$ cat config.mk
export PLATFORM = asap7
export DESIGN_NAME = core_bus_port
export DESIGN_NICKNAME = d
export VERILOG_FILES = /design/src/rtl/bus_port_pkg.sv /design/src/rtl/busport_watchdog.sv /design/src/rtl/core_bus_port.sv
export SDC_FILE = /design/constraint.sdc
export NUM_CORES = 1
export LEC_CHECK = 0
export CORE_UTILIZATION = 60
export CORNER = TC
export DETAILED_ROUTE_END_ITERATION = 12
export DONT_BUFFER_PORTS = 1
export GPL_ROUTABILITY_DRIVEN = 0
export PLACE_DENSITY_LB_ADDON = 0.08
export SYNTH_ARGS = -nofsm -noshare
export SYNTH_HDL_FRONTEND = slang
export SYNTH_SLANG_ARGS = --single-unit
$ cat constraint.sdc
# times in ps, capacitances in fF
create_clock -name CLK -period 640 [get_ports CLK]
set_clock_uncertainty 10 [all_clocks]
set_input_delay 32 -clock CLK [delete_from_list [all_inputs] [get_ports CLK]]
set_output_delay 32 -clock CLK [all_outputs]
set_load 5 [all_outputs]
$ cat src/rtl/bus_port_pkg.sv
// bus_port_pkg: constants shared by the per-core bus port front-end.
//   - request kind encodings (core_req_kind)
//   - FSM state encodings for core_bus_port
//   - default issue timeout (cycles), used by the optional watchdog
//   - small helpers to decode a request kind
package bus_port_pkg;

  localparam logic [1:0] KIND_DRAM_RD = 2'd0;
  localparam logic [1:0] KIND_DRAM_WR = 2'd1;
  localparam logic [1:0] KIND_DATA_RD = 2'd2;
  localparam logic [1:0] KIND_DATA_WR = 2'd3;

  localparam logic [1:0] ST_IDLE  = 2'd0;
  localparam logic [1:0] ST_ISSUE = 2'd1;
  localparam logic [1:0] ST_WAIT  = 2'd2;
  localparam logic [1:0] ST_RESP  = 2'd3;

  localparam int BUSPORT_TIMEOUT_DEFAULT = 1024;

  // Kinds 0/1 target the dram channel, kinds 2/3 the data channel.
  function automatic logic kind_is_dram(input logic [1:0] kind);
    return ~kind[1];
  endfunction

  // Even kinds are reads.
  function automatic logic kind_is_read(input logic [1:0] kind);
    return ~kind[0];
  endfunction

endpackage

$ cat src/rtl/busport_watchdog.sv
// busport_watchdog: issue-phase timeout for core_bus_port.
// Only instantiated when BUSPORT_TIMEOUT_EN is defined.
// Ports:
//   CLK, RST  clock, asynchronous active-high reset
//   start     request accepted this cycle; reloads the counter
//   run       FSM is in ISSUE this cycle
//   expire    ISSUE has lasted TIMEOUT cycles (high during the last one)
// The counter is loaded with TIMEOUT-1 on accept and counts down once per
// ISSUE cycle, so expire is seen in the TIMEOUT-th ISSUE cycle.
module busport_watchdog #(
  parameter int TIMEOUT = 1024
) (
  input  logic CLK,
  input  logic RST,
  input  logic start,
  input  logic run,
  output logic expire
);

  localparam int CNT_W = $clog2(TIMEOUT + 1);

  logic [CNT_W-1:0] cnt;

  always_ff @(posedge CLK or posedge RST) begin
    if (RST) begin
      cnt <= '0;
    end else if (start) begin
      cnt <= CNT_W'(TIMEOUT - 1);
    end else if (run && (cnt != '0)) begin
      cnt <= cnt - 1'b1;
    end
  end

  assign expire = run && (cnt == '0);

endmodule

$ cat src/rtl/core_bus_port.sv
// core_bus_port: per-core request front-end to the two-core bus arbiter.
// Turns a single-cycle valid/ready request from the core into a level-held
// le/we strobe, follows the arbiter busy handshake (rise = accepted,
// fall = done), captures read data and returns a one-cycle response.
// Ports:
//   CLK, RST                  clock, asynchronous active-high reset
//   core_req_*                request from the core memory stage
//   core_rsp_*                one-cycle completion (data, timeout error)
//   bus_dram_*                dram channel toward the arbiter (port 0/1)
//   bus_data_*, bus_mem_paddr data channel toward the arbiter
// Build option: BUSPORT_TIMEOUT_EN adds a watchdog that aborts ISSUE after
// TIMEOUT cycles without busy, answering with core_rsp_err=1.
//
// state    | meaning
// ---------+--------------------------------------------------------
// ST_IDLE  | ready for a request
// ST_ISSUE | strobe held, waiting for the selected busy to rise
// ST_WAIT  | strobe low, waiting for the selected busy to fall
// ST_RESP  | core_rsp_valid pulse
module core_bus_port
  import bus_port_pkg::*;
#(
  parameter int ADDR_W  = 32,
  parameter int DATA_W  = 32,
  parameter int TIMEOUT = BUSPORT_TIMEOUT_DEFAULT
) (
  input  logic              CLK,
  input  logic              RST,
  input  logic              core_req_valid,
  output logic              core_req_ready,
  input  logic [1:0]        core_req_kind,
  input  logic [ADDR_W-1:0] core_req_addr,
  input  logic [DATA_W-1:0] core_req_wdata,
  input  logic [2:0]        core_req_ctrl,
  output logic              core_rsp_valid,
  output logic [DATA_W-1:0] core_rsp_data,
  output logic              core_rsp_err,
  output logic              bus_dram_le,
  output logic              bus_dram_we_t,
  output logic [ADDR_W-1:0] bus_dram_addr,
  output logic [DATA_W-1:0] bus_dram_wdata,
  output logic [2:0]        bus_dram_ctrl,
  input  logic              bus_dram_busy,
  input  logic [DATA_W-1:0] bus_dram_odata,
  output logic              bus_data_le,
  output logic              bus_data_we,
  output logic [ADDR_W-1:0] bus_mem_paddr,
  output logic [DATA_W-1:0] bus_data_wdata,
  input  logic [3:0]        bus_data_busy,
  input  logic [DATA_W-1:0] bus_data_data
);

  logic [1:0] state;
  logic [1:0] kind_q;
  logic       sel_busy;
  logic       accept;
  logic       wd_expire;

  assign core_req_ready = (state == ST_IDLE);
  assign accept         = core_req_ready && core_req_valid;
  assign sel_busy       = kind_is_dram(kind_q) ? bus_dram_busy : (|bus_data_busy);

`ifdef BUSPORT_TIMEOUT_EN
  busport_watchdog #(
    .TIMEOUT (TIMEOUT)
  ) u_watchdog (
    .CLK    (CLK),
    .RST    (RST),
    .start  (accept),
    .run    (state == ST_ISSUE),
    .expire (wd_expire)
  );
`else
  // TIMEOUT only matters when the watchdog is built.
  logic unused_timeout;
  assign unused_timeout = (TIMEOUT != 0);
  assign wd_expire      = 1'b0;
  assign core_rsp_err   = 1'b0;
`endif

  always_ff @(posedge CLK or posedge RST) begin
    if (RST) begin
      state          <= ST_IDLE;
      kind_q         <= KIND_DRAM_RD;
      bus_dram_le    <= 1'b0;
      bus_dram_we_t  <= 1'b0;
      bus_data_le    <= 1'b0;
      bus_data_we    <= 1'b0;
      bus_dram_addr  <= '0;
      bus_dram_wdata <= '0;
      bus_dram_ctrl  <= '0;
      bus_mem_paddr  <= '0;
      bus_data_wdata <= '0;
      core_rsp_valid <= 1'b0;
      core_rsp_data  <= '0;
`ifdef BUSPORT_TIMEOUT_EN
      core_rsp_err   <= 1'b0;
`endif
    end else begin
      core_rsp_valid <= 1'b0;
      case (state)
        ST_IDLE: begin
          if (core_req_valid) begin
            kind_q <= core_req_kind;
            // Only the targeted channel's address/data registers change, so
            // the other channel keeps presenting its last request.
            if (kind_is_dram(core_req_kind)) begin
              bus_dram_addr  <= core_req_addr;
              bus_dram_wdata <= core_req_wdata;
              bus_dram_ctrl  <= core_req_ctrl;
            end else begin
              bus_mem_paddr  <= core_req_addr;
              bus_data_wdata <= core_req_wdata;
            end
            bus_dram_le   <= (core_req_kind == KIND_DRAM_RD);
            bus_dram_we_t <= (core_req_kind == KIND_DRAM_WR);
            bus_data_le   <= (core_req_kind == KIND_DATA_RD);
            bus_data_we   <= (core_req_kind == KIND_DATA_WR);
            state         <= ST_ISSUE;
          end
        end
        ST_ISSUE: begin
          if (sel_busy) begin
            bus_dram_le   <= 1'b0;
            bus_dram_we_t <= 1'b0;
            bus_data_le   <= 1'b0;
            bus_data_we   <= 1'b0;
            state         <= ST_WAIT;
          end else if (wd_expire) begin
            bus_dram_le    <= 1'b0;
            bus_dram_we_t  <= 1'b0;
            bus_data_le    <= 1'b0;
            bus_data_we    <= 1'b0;
            core_rsp_data  <= '0;
            core_rsp_valid <= 1'b1;
`ifdef BUSPORT_TIMEOUT_EN
            core_rsp_err   <= 1'b1;
`endif
            state          <= ST_RESP;
          end
        end
        ST_WAIT: begin
          if (!sel_busy) begin
            case (kind_q)
              KIND_DRAM_RD: core_rsp_data <= bus_dram_odata;
              KIND_DATA_RD: core_rsp_data <= bus_data_data;
              default:      core_rsp_data <= '0;
            endcase
            core_rsp_valid <= 1'b1;
            state          <= ST_RESP;
          end
        end
        default: begin
`ifdef BUSPORT_TIMEOUT_EN
          core_rsp_err <= 1'b0;
`endif
          state <= ST_IDLE;
        end
      endcase
    end
  end

endmodule

; Yosys cells after proc, flatten, opt, wreduce, memory -nomap -nowiden
; Index checks and enable logic that the tools add are counted.
; Widths: inputs -> output; s select.
[word_totals]
register_bits = 172
output_inout_bits = 170
word_cells = 52
[classes]
eq_ne = 9
n_mux = 17
bitwise_logic = 2
reduce_logical = 11
[op_table]
columns = cell, n
row1 = $pmux 32 s2, 1
row2 = $reduce_and 3->1, 4
row3 = $eq 2x2->1 const B, 4
row4 = $mux 1, 8
row5 = $pmux 1 s2, 4
row6 = $logic_not 2->1, 3
row7 = $mux 2, 3
row8 = $ne 2x2->1 const B, 3
row9 = $pmux 2 s3, 1
row10 = $eq 2x1->1 const B, 2
row11 = $reduce_and 2->1, 2
row12 = $reduce_or 4->1, 1
row13 = $not 1->1, 2
row14 = $reduce_bool 2->1, 1

; Depth between registers and ports, before layout
; Gate-level depths: netlist (run 1).
[logic_depth]
depth_word = 4
depth_mapped = 7
depth_no_buf = 5

; Worst setup path after synthesis (run 1)
; Ideal clock, no wire load.
[synth_timing]
path_type = register to register
start = reg kind_q[1]
end = reg core_rsp_data[2]
setup_ps = 18.9
arrival_time_ps = 229.2
t_required_ps = 611.1
slack_ps = 381.9
path_stages_with_launch = 6
n_path_buf = 1
synth_period_minus_slack_ps = 258.1
cell_sequence = DFFASRHQNx1 > OR5x1 > OAI21x1 > BUFx6f > AND4x1 > AO21x2
[synth_between]
elab_chain_cells = 3
elab_cells_between_ends = 6
[synth_rtl]
columns = item, line_no
row1 = start: declaration, core_bus_port.sv:54  ; logic [1:0] kind_q;
row2 = start signal: assignment, core_bus_port.sv:104  ; kind_q <= core_req_kind;
row3 = "parallel branches: the longest is 3 deep, another holds $pmux 32 s2", --
row4 = end signal: assignment, core_bus_port.sv:145  ; KIND_DRAM_RD: core_rsp_data <= bus_dram_odata;
row5 = end signal: assignment, core_bus_port.sv:146  ; KIND_DATA_RD: core_rsp_data <= bus_data_data;
row6 = end: declaration, core_bus_port.sv:36  ; output logic [DATA_W-1:0] core_rsp_data,
; Several ways; the timed one is not identified.
; A chain may end at the register's enable or synchronous reset.

; Worst setup path in the final report (run 1)
[layout_timing]
start = reg kind_q[1]
end = reg core_rsp_data[20]
; The elaborated chain is that of the path after synthesis.

==> impl_metrics.csv, run 1 <==
group,metric,value,unit
outcome,status,"complete, no violations",
floorplanning,dieArea,256,sq um
drt,wire_per_inst,2.19,um
critical_path,cp_cell_sequence,"INVx2 -> OAI21x1 -> NAND2x2 -> AO21x2",
drt,m2_length,914,um
clocking,post-cts-setup-buffer-count,0,
cells_and_area,num_antenna_cells,0,
critical_path,r2r-end,"core_rsp_data[20]",
global_route,grt_pass1_vias,8265,
global_route,overflow,0,
floorplanning,initial_core_util,61.3,%
global_route,grt.total_usage,13.4,%
drt,final_antenna_net_count,0,
placement,pre_cts_ws,213,ps
power_and_ir_drop,swShare,42.9,%
drt,dr_wl_m4,498,um
critical_path,slowest_stage,"NAND2x2",
critical_path,cp.arrival,493,ps
placement,dp_hpwl,1.84,mm
floorplanning,die_y,16.0,um
power_and_ir_drop,power_frac_comb,53.3,%
cells_and_area,layout-drive-gt1-share,47.3,%
drt,wl_m3,1.63,mm
critical_path,end_kind,"register",
global_route,grt_pass1_wl,4.42,mm
critical_path,required,694,ps
clocking,clk_pin_slew,17,ps
floorplanning,core-area,192,sq um
drt,viasPerCell,6.80,
min_path,hold_path_class,"in -> async",
timing,maxSlewViolCount,0,
power_and_ir_drop,power.share.clock,13.6,%
cells_and_area,area_growth,35.6,%
power_and_ir_drop,intPower,1.12,mW
floorplanning,rows,51,
run,maxCapViolations,0,
synth,syn_avg_cell_area,0.144,sq um
timing,layout_setup_ws,201,ps
critical_path,worstPathMaxFanout,35,
clocking,cts_tree,"built",
synth,synth_cell_types,26,
synth,synth-seq-cells,172,
cells_and_area,ff_latch_area,65.2,sq um
timing,hold_violations,0,
drt,drc,0,
critical_path,r2r_cells,4,
critical_path,rrSetupSlack,201,ps
critical_path,path_class,"reg -> reg",
placement,dpl.cell_count,1041,
critical_path,slowest_delay,121,ps
clocking,cts_hold_buf,216,
critical_path,r2r-start,"kind_q[1]",
timing,tightestPinTransition,269,ps
cells_and_area,fill_cells,754,
drt,drt_iter0_markers,295,
timing,maxSlewHeadroom,15.9,%
cells_and_area,multi_input_area,39.6,sq um
timing,min_period,439,ps
cells_and_area,final_cell_area,159,sq um
clocking,post_cts_resized,0,
timing,rsz0062_at_grt,"false",
clocking,cts_buffer_depth,2,
cells_and_area,nets,1510,
power_and_ir_drop,powerDensity,12400,nW/um^2
timing,setup-tns-final,0,ps
synth,synth_cells,818,
synth,ys_seq_area_share,55.4,%
timing,timing.fmax,2.28,GHz
synth,syn_area,118,sq um
cells_and_area,fin_cells,1484,
floorplanning,die_w,16.0,um
timing,setup_viol_count_final,0,
power_and_ir_drop,ir_drop,0.00371,V
clocking,cts.sinks,172,
global_route,grt_max_degree,96,
drt,wl,3.25,mm
clocking,clock_latency,83,ps
placement,place_area,124,sq um
synth,ys_warn_count,1,
clocking,clock-root-buffer,"BUFx4",
power_and_ir_drop,pwr-share-seq,33.0,%
drt,drt_first_pass_iters,4,
timing,fin_crit_sh,68.6,%
power_and_ir_drop,p_leak,110,nW
drt,num_vias,10100,
clocking,cts_buffers,17,
clocking,cts_max_level,4,
placement,port_buffers,0,
power_and_ir_drop,p_switching,0.845,mW
critical_path,cp-start-kind,"register",
floorplanning,ios,311,
[metrics by stage]
stage	power [mW]	hold WS [ps]	util, %
after floorplan	1.44	17.1	-
after global placement	1.47	18.0	64.5
after detailed placement	1.48	17.9	64.5
after CTS	1.86	-58.0	75.6
after global routing	2.02	2.17	83.1
final	1.97	0.0893	83.1
[sequential cells by signal, indices dropped and copies added, names as in the netlist, 2 cells and up]
| signal | flops |
|---|---|
| core_rsp_data | 32 |
| bus_dram_addr | 32 |
| bus_dram_wdata | 32 |
| bus_dram_ctrl | 3 |
| bus_mem_paddr | 32 |
| kind_q | 2 |
| bus_data_wdata | 32 |
| state | 2 |
[cells in the mapped netlist]
| library cell | instances | area (sq um) |
|---|---|---|
| NAND2x2 | 1 | 0.146 |
| AO21x1 | 99 | 8.66 |
| OR4x1 | 1 | 0.102 |
| AND2x2 | 35 | 3.06 |
| BUFx3 | 9 | 0.787 |
| TIEHIx1 | 1 | 0.0437 |
| NOR2x1 | 1 | 0.0875 |
| AND4x1 | 34 | 3.47 |
| OR2x2 | 1 | 0.0875 |
| AND3x4 | 1 | 0.204 |
| NAND2x1 | 69 | 6.04 |
| INVx4 | 1 | 0.0875 |
| OR5x1 | 1 | 0.117 |
| BUFx2 | 34 | 2.48 |
| AO21x2 | 30 | 3.06 |
| INVx2 | 1 | 0.0583 |
| DFFASRHQNx1 | 172 | 65.2 |
| BUFx6f | 7 | 1.02 |
| INVx1 | 172 | 7.52 |
| OAI21x1 | 1 | 0.117 |
| OAI22x1 | 4 | 0.583 |
| NAND3x1 | 1 | 0.160 |
| BUFx4f | 6 | 0.700 |
| TIELOx1 | 1 | 0.0437 |
| OR3x1 | 2 | 0.175 |
| OA21x2 | 133 | 13.6 |
[power by group through the flow]
stage	Clock, mW	Combinational [mW]	Sequential [mW]
floorplan	0	0.799	0.637
global placement	0	0.823	0.650
detailed placement	0	0.832	0.652
CTS	0.268	0.944	0.645
global route	0.278	1.08	0.657
finish	0.269	1.05	0.650
[metal layers]
metal  GRT usage (%)  share of wire (%)
M2              28.4                 28
M3              25.9                 50
M4              6.58                 15
M5              5.37                6.2
M6                 0                  0
M7                 0                  0
[final cells by class]
class                   instances  area share (%)
flip-flops and latches        172            40.9
multi-input cells             414            24.9
repair buffers                417            19.3
inverters                     174            4.84
tie cells                     173            4.75
clock buffers                  20            2.41
well taps                     102            1.87
clock inverters                12            1.06
[how the worst max path moves through the flow]
stage / from / endpoint / slack (ps)
after floorplan: RST / bus_data_le / 129
after global placement: kind_q[1] / core_rsp_data[21] / 221
after detailed placement: kind_q[1] / core_rsp_data[20] / 213
after CTS: kind_q[1] / core_rsp_data[5] / 209
after global routing: kind_q[1] / core_rsp_data[5] / 190
final: kind_q[1] / core_rsp_data[20] / 201
[cells in the final DEF (no fill, tap or decap), types with 2 or more instances in the layout]
cell and n:
BUFx6f 3, INVx6 5, INVx1 171, OR3x1 2, OA21x2 133, AO21x2 30
BUFx10 18, BUFx2 411, AND2x2 35, INVx4 3, NAND2x1 69, TIEHIx1 172
AO21x1 99, INVx3 2, INVx5 2, OAI22x1 4, AND4x1 34, DFFASRHQNx1 172
BUFx3 3
[cell families after synthesis]
| group | share of synthesized area [%] |
|---|---|
| AO/OA/AOI/OAI | 22.1 |
| buffers and inverters | 10.8 |
| flip-flops | 55.4 |
| AND/OR/NAND/NOR | 11.6 |
| other | 0.0744 |
[critical path: cells and delay by family, from the launching register on]
family                 cells  cell delay, ps
AO/OA/AOI/OAI              2             144
buffers and inverters      1              58
flip-flops                 1              65
AND/OR/NAND/NOR            1             121
(Power assumes the default switching activity.)
==> inputs of run 2 (changes only) <==
==> constraint.sdc (replaced) <==
# times in ps, capacitances in fF
create_clock -name CLK -period 430 [get_ports CLK]
set_clock_uncertainty 10 [all_clocks]
set_input_delay 21.5 -clock CLK [delete_from_list [all_inputs] [get_ports CLK]]
set_output_delay 21.5 -clock CLK [all_outputs]
set_load 5 [all_outputs]
==> run 2 against run 1 <==
Net effect: die area unchanged; hold slack got worse by 0.068 ps; combinational power increased by 52%; setup slack got worse by 160 ps; largest cell class unchanged; largest power group unchanged.
==> impl_metrics.csv, run 2 (synthesis results as in run 1) <==
group,metric,value,unit
timing,min_period,389,ps
clocking,cts_max_level,4,
cells_and_area,final_cell_mix,"479 x BUFx2, 172 x DFFASRHQNx1, 172 x TIEHIx1",
floorplanning,die_w,16.0,um
drt,drc,0,
critical_path,required,484,ps
clocking,cts.sinks,172,
floorplanning,initial_core_util,61.3,%
global_route,grt.total_usage,13.4,%
timing,setup_viol_count_final,0,
timing,hold_violations,0,
global_route,globalRoute.busiestLayer,"M3",
global_route,m3_usage,27.4,%
cells_and_area,fill_cells,657,
timing,maxSlewViolCount,0,
min_path,hold_path_class,"in -> reg",
critical_path,slowest_delay,98,ps
placement,port_buffers,0,
floorplanning,core-area,192,sq um
cells_and_area,nets,1588,
clocking,clock-root-buffer,"BUFx4",
timing,maxSlewHeadroom,4.29,%
min_path,holdCritStartpoint,"core_req_wdata[5]",
timing,setup-tns-final,0,ps
global_route,m2_usage,27.0,%
timing,tightestPinTransition,306,ps
critical_path,worstPathMaxFanout,36,
clocking,cts_buffers,17,
floorplanning,die_y,16.0,um
critical_path,slowest_stage,"DFFASRHQNx1",
cells_and_area,area_growth,40.2,%
clocking,cts_buffer_depth,2,
global_route,grt_pass1_wl,4.43,mm
critical_path,r2r-start,"kind_q[1]",
global_route,overflow,0,
power_and_ir_drop,powerDensity,17900,nW/um^2
timing,fin_crit_sh,90.5,%
global_route,grt_max_degree,99,
run,maxCapViolations,0,
global_route,grt_pass1_vias,8517,
drt,drt_iter0_markers,274,
drt,drt_first_pass_iters,4,
global_route,grt_use_m4,5.97,%
floorplanning,rows,51,
drt,final_antenna_net_count,0,
timing,layout_setup_ws,41.0,ps
placement,dp_hpwl,1.90,mm
drt,viasPerCell,6.67,
drt,wire_per_inst,2.16,um
critical_path,cp_cell_sequence,"OR5x1 -> OAI21x1 -> NAND2x2 -> AO21x2",
critical_path,path_class,"reg -> reg",
power_and_ir_drop,ir_drop,0.00589,V
cells_and_area,layout_commonest_cell,"BUFx2",
critical_path,cp-start-kind,"register",
floorplanning,ios,311,
clocking,clk_pin_slew,18,ps
outcome,status,"complete, no violations",
placement,pre_cts_ws,18.4,ps
drt,wl,3.38,mm
critical_path,crit_start,"kind_q[1]",
cells_and_area,num_antenna_cells,0,
cells_and_area,layout-drive-gt1-share,50.1,%
floorplanning,dieArea,256,sq um
timing,timing.fmax,2.57,GHz
clocking,clock_latency,84,ps
power_and_ir_drop,p_leak,118,nW
critical_path,end_kind,"register",
drt,num_vias,10400,
timing,rsz0062_at_grt,"false",
critical_path,cp.arrival,443,ps
clocking,cts_tree,"built",
==> run 2: path summary, 6_finish.rpt <==
kind	end	slack (ps)	cells after the start
min reg2reg	bus_dram_we_t	48	1
min in group asynchronous	bus_data_wdata[20]	4	5
max in group asynchronous	bus_mem_paddr[17]	350	5
min	bus_dram_wdata[5]	0.02	5
max reg2reg	core_rsp_data[18]	41	4
max	core_rsp_data[18]	41	4
==> run 2: final cells by class <==
type | instances | area [sq um] | area share [%]
Tap cell | 102 | 2.97 | 1.80
Inverter | 174 | 7.71 | 4.68
Clock buffer | 19 | 3.65 | 2.21
Multi-Input combinational cell | 415 | 39.8 | 24.1
Clock inverter | 13 | 1.55 | 0.937
Sequential cell | 172 | 65.2 | 39.5
Timing Repair Buffer | 494 | 36.5 | 22.1
Tie cell | 173 | 7.57 | 4.59
==> run 2: power breakdown <==
part           internal (mW)  leakage (nW)  switching, mW
clock                  0.193          7.08          0.196
combinational          0.666          79.7          0.931
sequential             0.827          31.1          0.147
==> run 2: what timing repair did <==
| action | CTS | global route |
|---|---|---|
| endpoints found under the hold margin | 266 | 260 |
| setup buffers | 0 | 0 |
| setup endpoints to repair | 0 | 25 |
| resized for setup | 0 | 1 |
| hold buffers | 218 | 261 |
==> run 2: per-layer routing <==
layer | vias up | routed length [um]
M1 | 3667 | -
M2 | 5422 | 911
M3 | 1103 | 1740
M4 | 230 | 521
M5 | 0 | 202
M6 | 0 | 0
M7 | - | 0
==> run 2: per-stage QoR <==
stage / utilization, % / std cells / cell area, sq um / total power, mW / hold WS [ps]
6_report: 85.9 / 1562 / 165 / 2.96 / 0.0213
3_3_place_gp: 64.9 / 1050 / 125 / 2.20 / 7.39
4_1_cts: 75.9 / 1300 / 146 / 2.77 / -69.2
2_1_floorplan: - / 989 / 125 / 2.13 / 6.62
3_5_place_dp: 64.9 / 1050 / 125 / 2.22 / 7.42
5_1_grt: 85.9 / 1562 / 165 / 3.03 / -4.17
==> run 2: critical path: cells and delay by family (launching register included) <==
family	cells	cell delay (ps)
DFF	1	98
and+or+nand+nor	2	128
AOI/OAI and AO/OA	2	127
==> inputs of run 3 (changes only) <==
--- a/config.mk
+++ b/config.mk
@@ -5,11 +5,13 @@
 export SDC_FILE = /design/constraint.sdc
 export NUM_CORES = 1
 export LEC_CHECK = 0
-export CORE_UTILIZATION = 60
+export BUFFER_PORTS_ARGS = -buffer_cell BUFx2_ASAP7_75t_R
+export CAP_MARGIN = 5
+export CORE_UTILIZATION = 52
 export CORNER = TC
 export DETAILED_ROUTE_END_ITERATION = 12
-export DONT_BUFFER_PORTS = 1
 export GPL_ROUTABILITY_DRIVEN = 0
+export HOLD_SLACK_MARGIN = 15.0
 export PLACE_DENSITY_LB_ADDON = 0.08
 export SYNTH_ARGS = -nofsm -noshare
 export SYNTH_HDL_FRONTEND = slang
==> run 3 against run 2 <==
Net effect: cell area up 16%; sequential power about the same; count of clock-buffer cells in the layout up 1; power up 7.3%; critical path depth unchanged; core utilization down 0.19 points; cell count up 22%; fmax up 3.9%; die area up 13%; non-clock buffer count up 335; highest routed layer unchanged.
==> impl_metrics.csv, run 3 (synthesis results as in run 1) <==
group,metric,value,unit
power_and_ir_drop,power.share.clock,12.5,%
cells_and_area,area_growth,62.0,%
clocking,post_cts_resized,0,
drt,drt_iter0_markers,272,
cells_and_area,num_antenna_cells,0,
timing,tightestPinTransition,254,ps
drt,num_vias,11900,
outcome,status,"complete, no violations",
power_and_ir_drop,intPower,1.85,mW
cells_and_area,layout_commonest_cell,"BUFx2",
drt,dr_wl_m4,560,um
clocking,cts_max_level,4,
power_and_ir_drop,ir_drop,0.00589,V
critical_path,required,482,ps
power_and_ir_drop,power_frac_comb,56.9,%
timing,maxSlewViolCount,0,
clocking,cts_buffers,17,
clocking,cts_tree,"built",
timing,layout_setup_ws,55.5,ps
power_and_ir_drop,p_switching,1.32,mW
timing,min_period,375,ps
power_and_ir_drop,powerDensity,16700,nW/um^2
drt,wl,3.76,mm
cells_and_area,nets,1922,
timing,timing.fmax,2.67,GHz
run,maxCapViolations,0,
critical_path,end_kind,"register",
clocking,clock_latency,88,ps
clocking,clock-root-buffer,"BUFx4",
critical_path,worstPathMaxFanout,33,
clocking,clk_pin_slew,20,ps
timing,fin_crit_sh,87.1,%
drt,m2_length,1.07,mm
critical_path,cp.arrival,426,ps
drt,final_antenna_net_count,0,
global_route,grt_max_degree,85,
drt,viasPerCell,6.27,
floorplanning,die_w,17.0,um
drt,wl_m3,1.96,mm
cells_and_area,layout-drive-gt1-share,59.4,%
cells_and_area,final_cell_area,190,sq um
cells_and_area,fill_cells,831,
critical_path,path_class,"reg -> reg",
cells_and_area,final_cell_mix,"814 x BUFx2, 172 x DFFASRHQNx1, 172 x TIEHIx1",
global_route,grt_pass1_vias,10000,
placement,pre_cts_ws,78.6,ps
placement,place_area,148,sq um
min_path,hold_path_class,"in -> reg",
placement,port_buffers,309,
power_and_ir_drop,swShare,41.7,%
global_route,grt.total_usage,13.4,%
drt,drt_first_pass_iters,4,
global_route,grt_pass1_wl,4.98,mm
floorplanning,initial_core_util,52.9,%
drt,drc,0,
global_route,overflow,0,
floorplanning,die_y,17.0,um
floorplanning,ios,311,
timing,setup-tns-final,0,ps
timing,maxSlewHeadroom,20.6,%
floorplanning,rows,55,
timing,setup_viol_count_final,0,
power_and_ir_drop,pwr-share-seq,30.6,%
floorplanning,core-area,222,sq um
floorplanning,dieArea,290,sq um
timing,rsz0062_at_grt,"false",
power_and_ir_drop,p_leak,143,nW
drt,wire_per_inst,1.97,um
placement,dp_hpwl,2.00,mm
timing,hold_violations,0,
critical_path,cp-start-kind,"register",
clocking,cts_buffer_depth,2,
clocking,cts.sinks,172,
-- run 3: final timing paths --
kind                                   start            endpoint  slack, ps  depth (start not counted)
hold / removal             core_req_addr[24]   bus_dram_addr[24]         14                          6
max in group asynchronous                RST   core_rsp_data[20]        232                          8
hold reg to reg                bus_dram_we_t       bus_dram_we_t         47                          1
setup / recovery                   kind_q[1]   core_rsp_data[11]         55                          4
setup reg to reg                   kind_q[1]   core_rsp_data[11]         55                          4
min in group asynchronous                RST  bus_dram_wdata[23]         33                          7
-- run 3: power groups by stage --
stage	combinational [mW]	clock, mW	sequential, mW
2_1_floorplan	1.19	0	0.945
3_3_place_gp	1.51	0	0.970
3_5_place_dp	1.52	0	0.972
4_1_cts	1.67	0.395	0.963
5_1_grt	1.86	0.410	0.982
6_report	1.81	0.396	0.972
-- run 3: timing repair --
action / 4_1_cts / 5_1_grt
hold endpoints to repair: 249 / 155
hold buffers: 282 / 222
setup buffers: 0 / 0
-- run 3: metrics by stage --
stage	total power, mW	hold slack, ps	cells	util [%]
after floorplan	2.13	6.62	989	-
after global placement	2.48	33.1	1368	66.5
after detailed placement	2.50	33.1	1368	66.5
after CTS	3.03	-49.6	1682	78.5
after global routing	3.25	12.8	1904	85.8
final	3.17	14.2	1904	85.8
-- run 3: final cells by class --
type	count	area, sq um	area share, %
clock inverter	12	2.26	1.19
tap	110	3.21	1.68
multi-input combinational	414	39.6	20.8
clock buffer	20	3.82	2.01
inverter	174	7.71	4.05
timing repair buffer	829	61.1	32.1
sequential	172	65.2	34.2
tie	173	7.57	3.97
-- run 3: routing by layer --
layer / up-vias / global-route usage (%) / share of wire, %
M1: 4334 / - / -
M2: 6165 / 28.9 / 28
M3: 1232 / 27.4 / 52
M4: 214 / 4.99 / 15
M5: 0 / 5.08 / 4.6
M6: 0 / 0 / 0
M7: - / 0 / 0
-- run 3: critical path, cell delays in order, from the launching register on --
cell	delay [ps]
DFFASRHQNx1	89
OR5x1	37
OAI21x1	56
NAND2x2	99
AO21x2	44
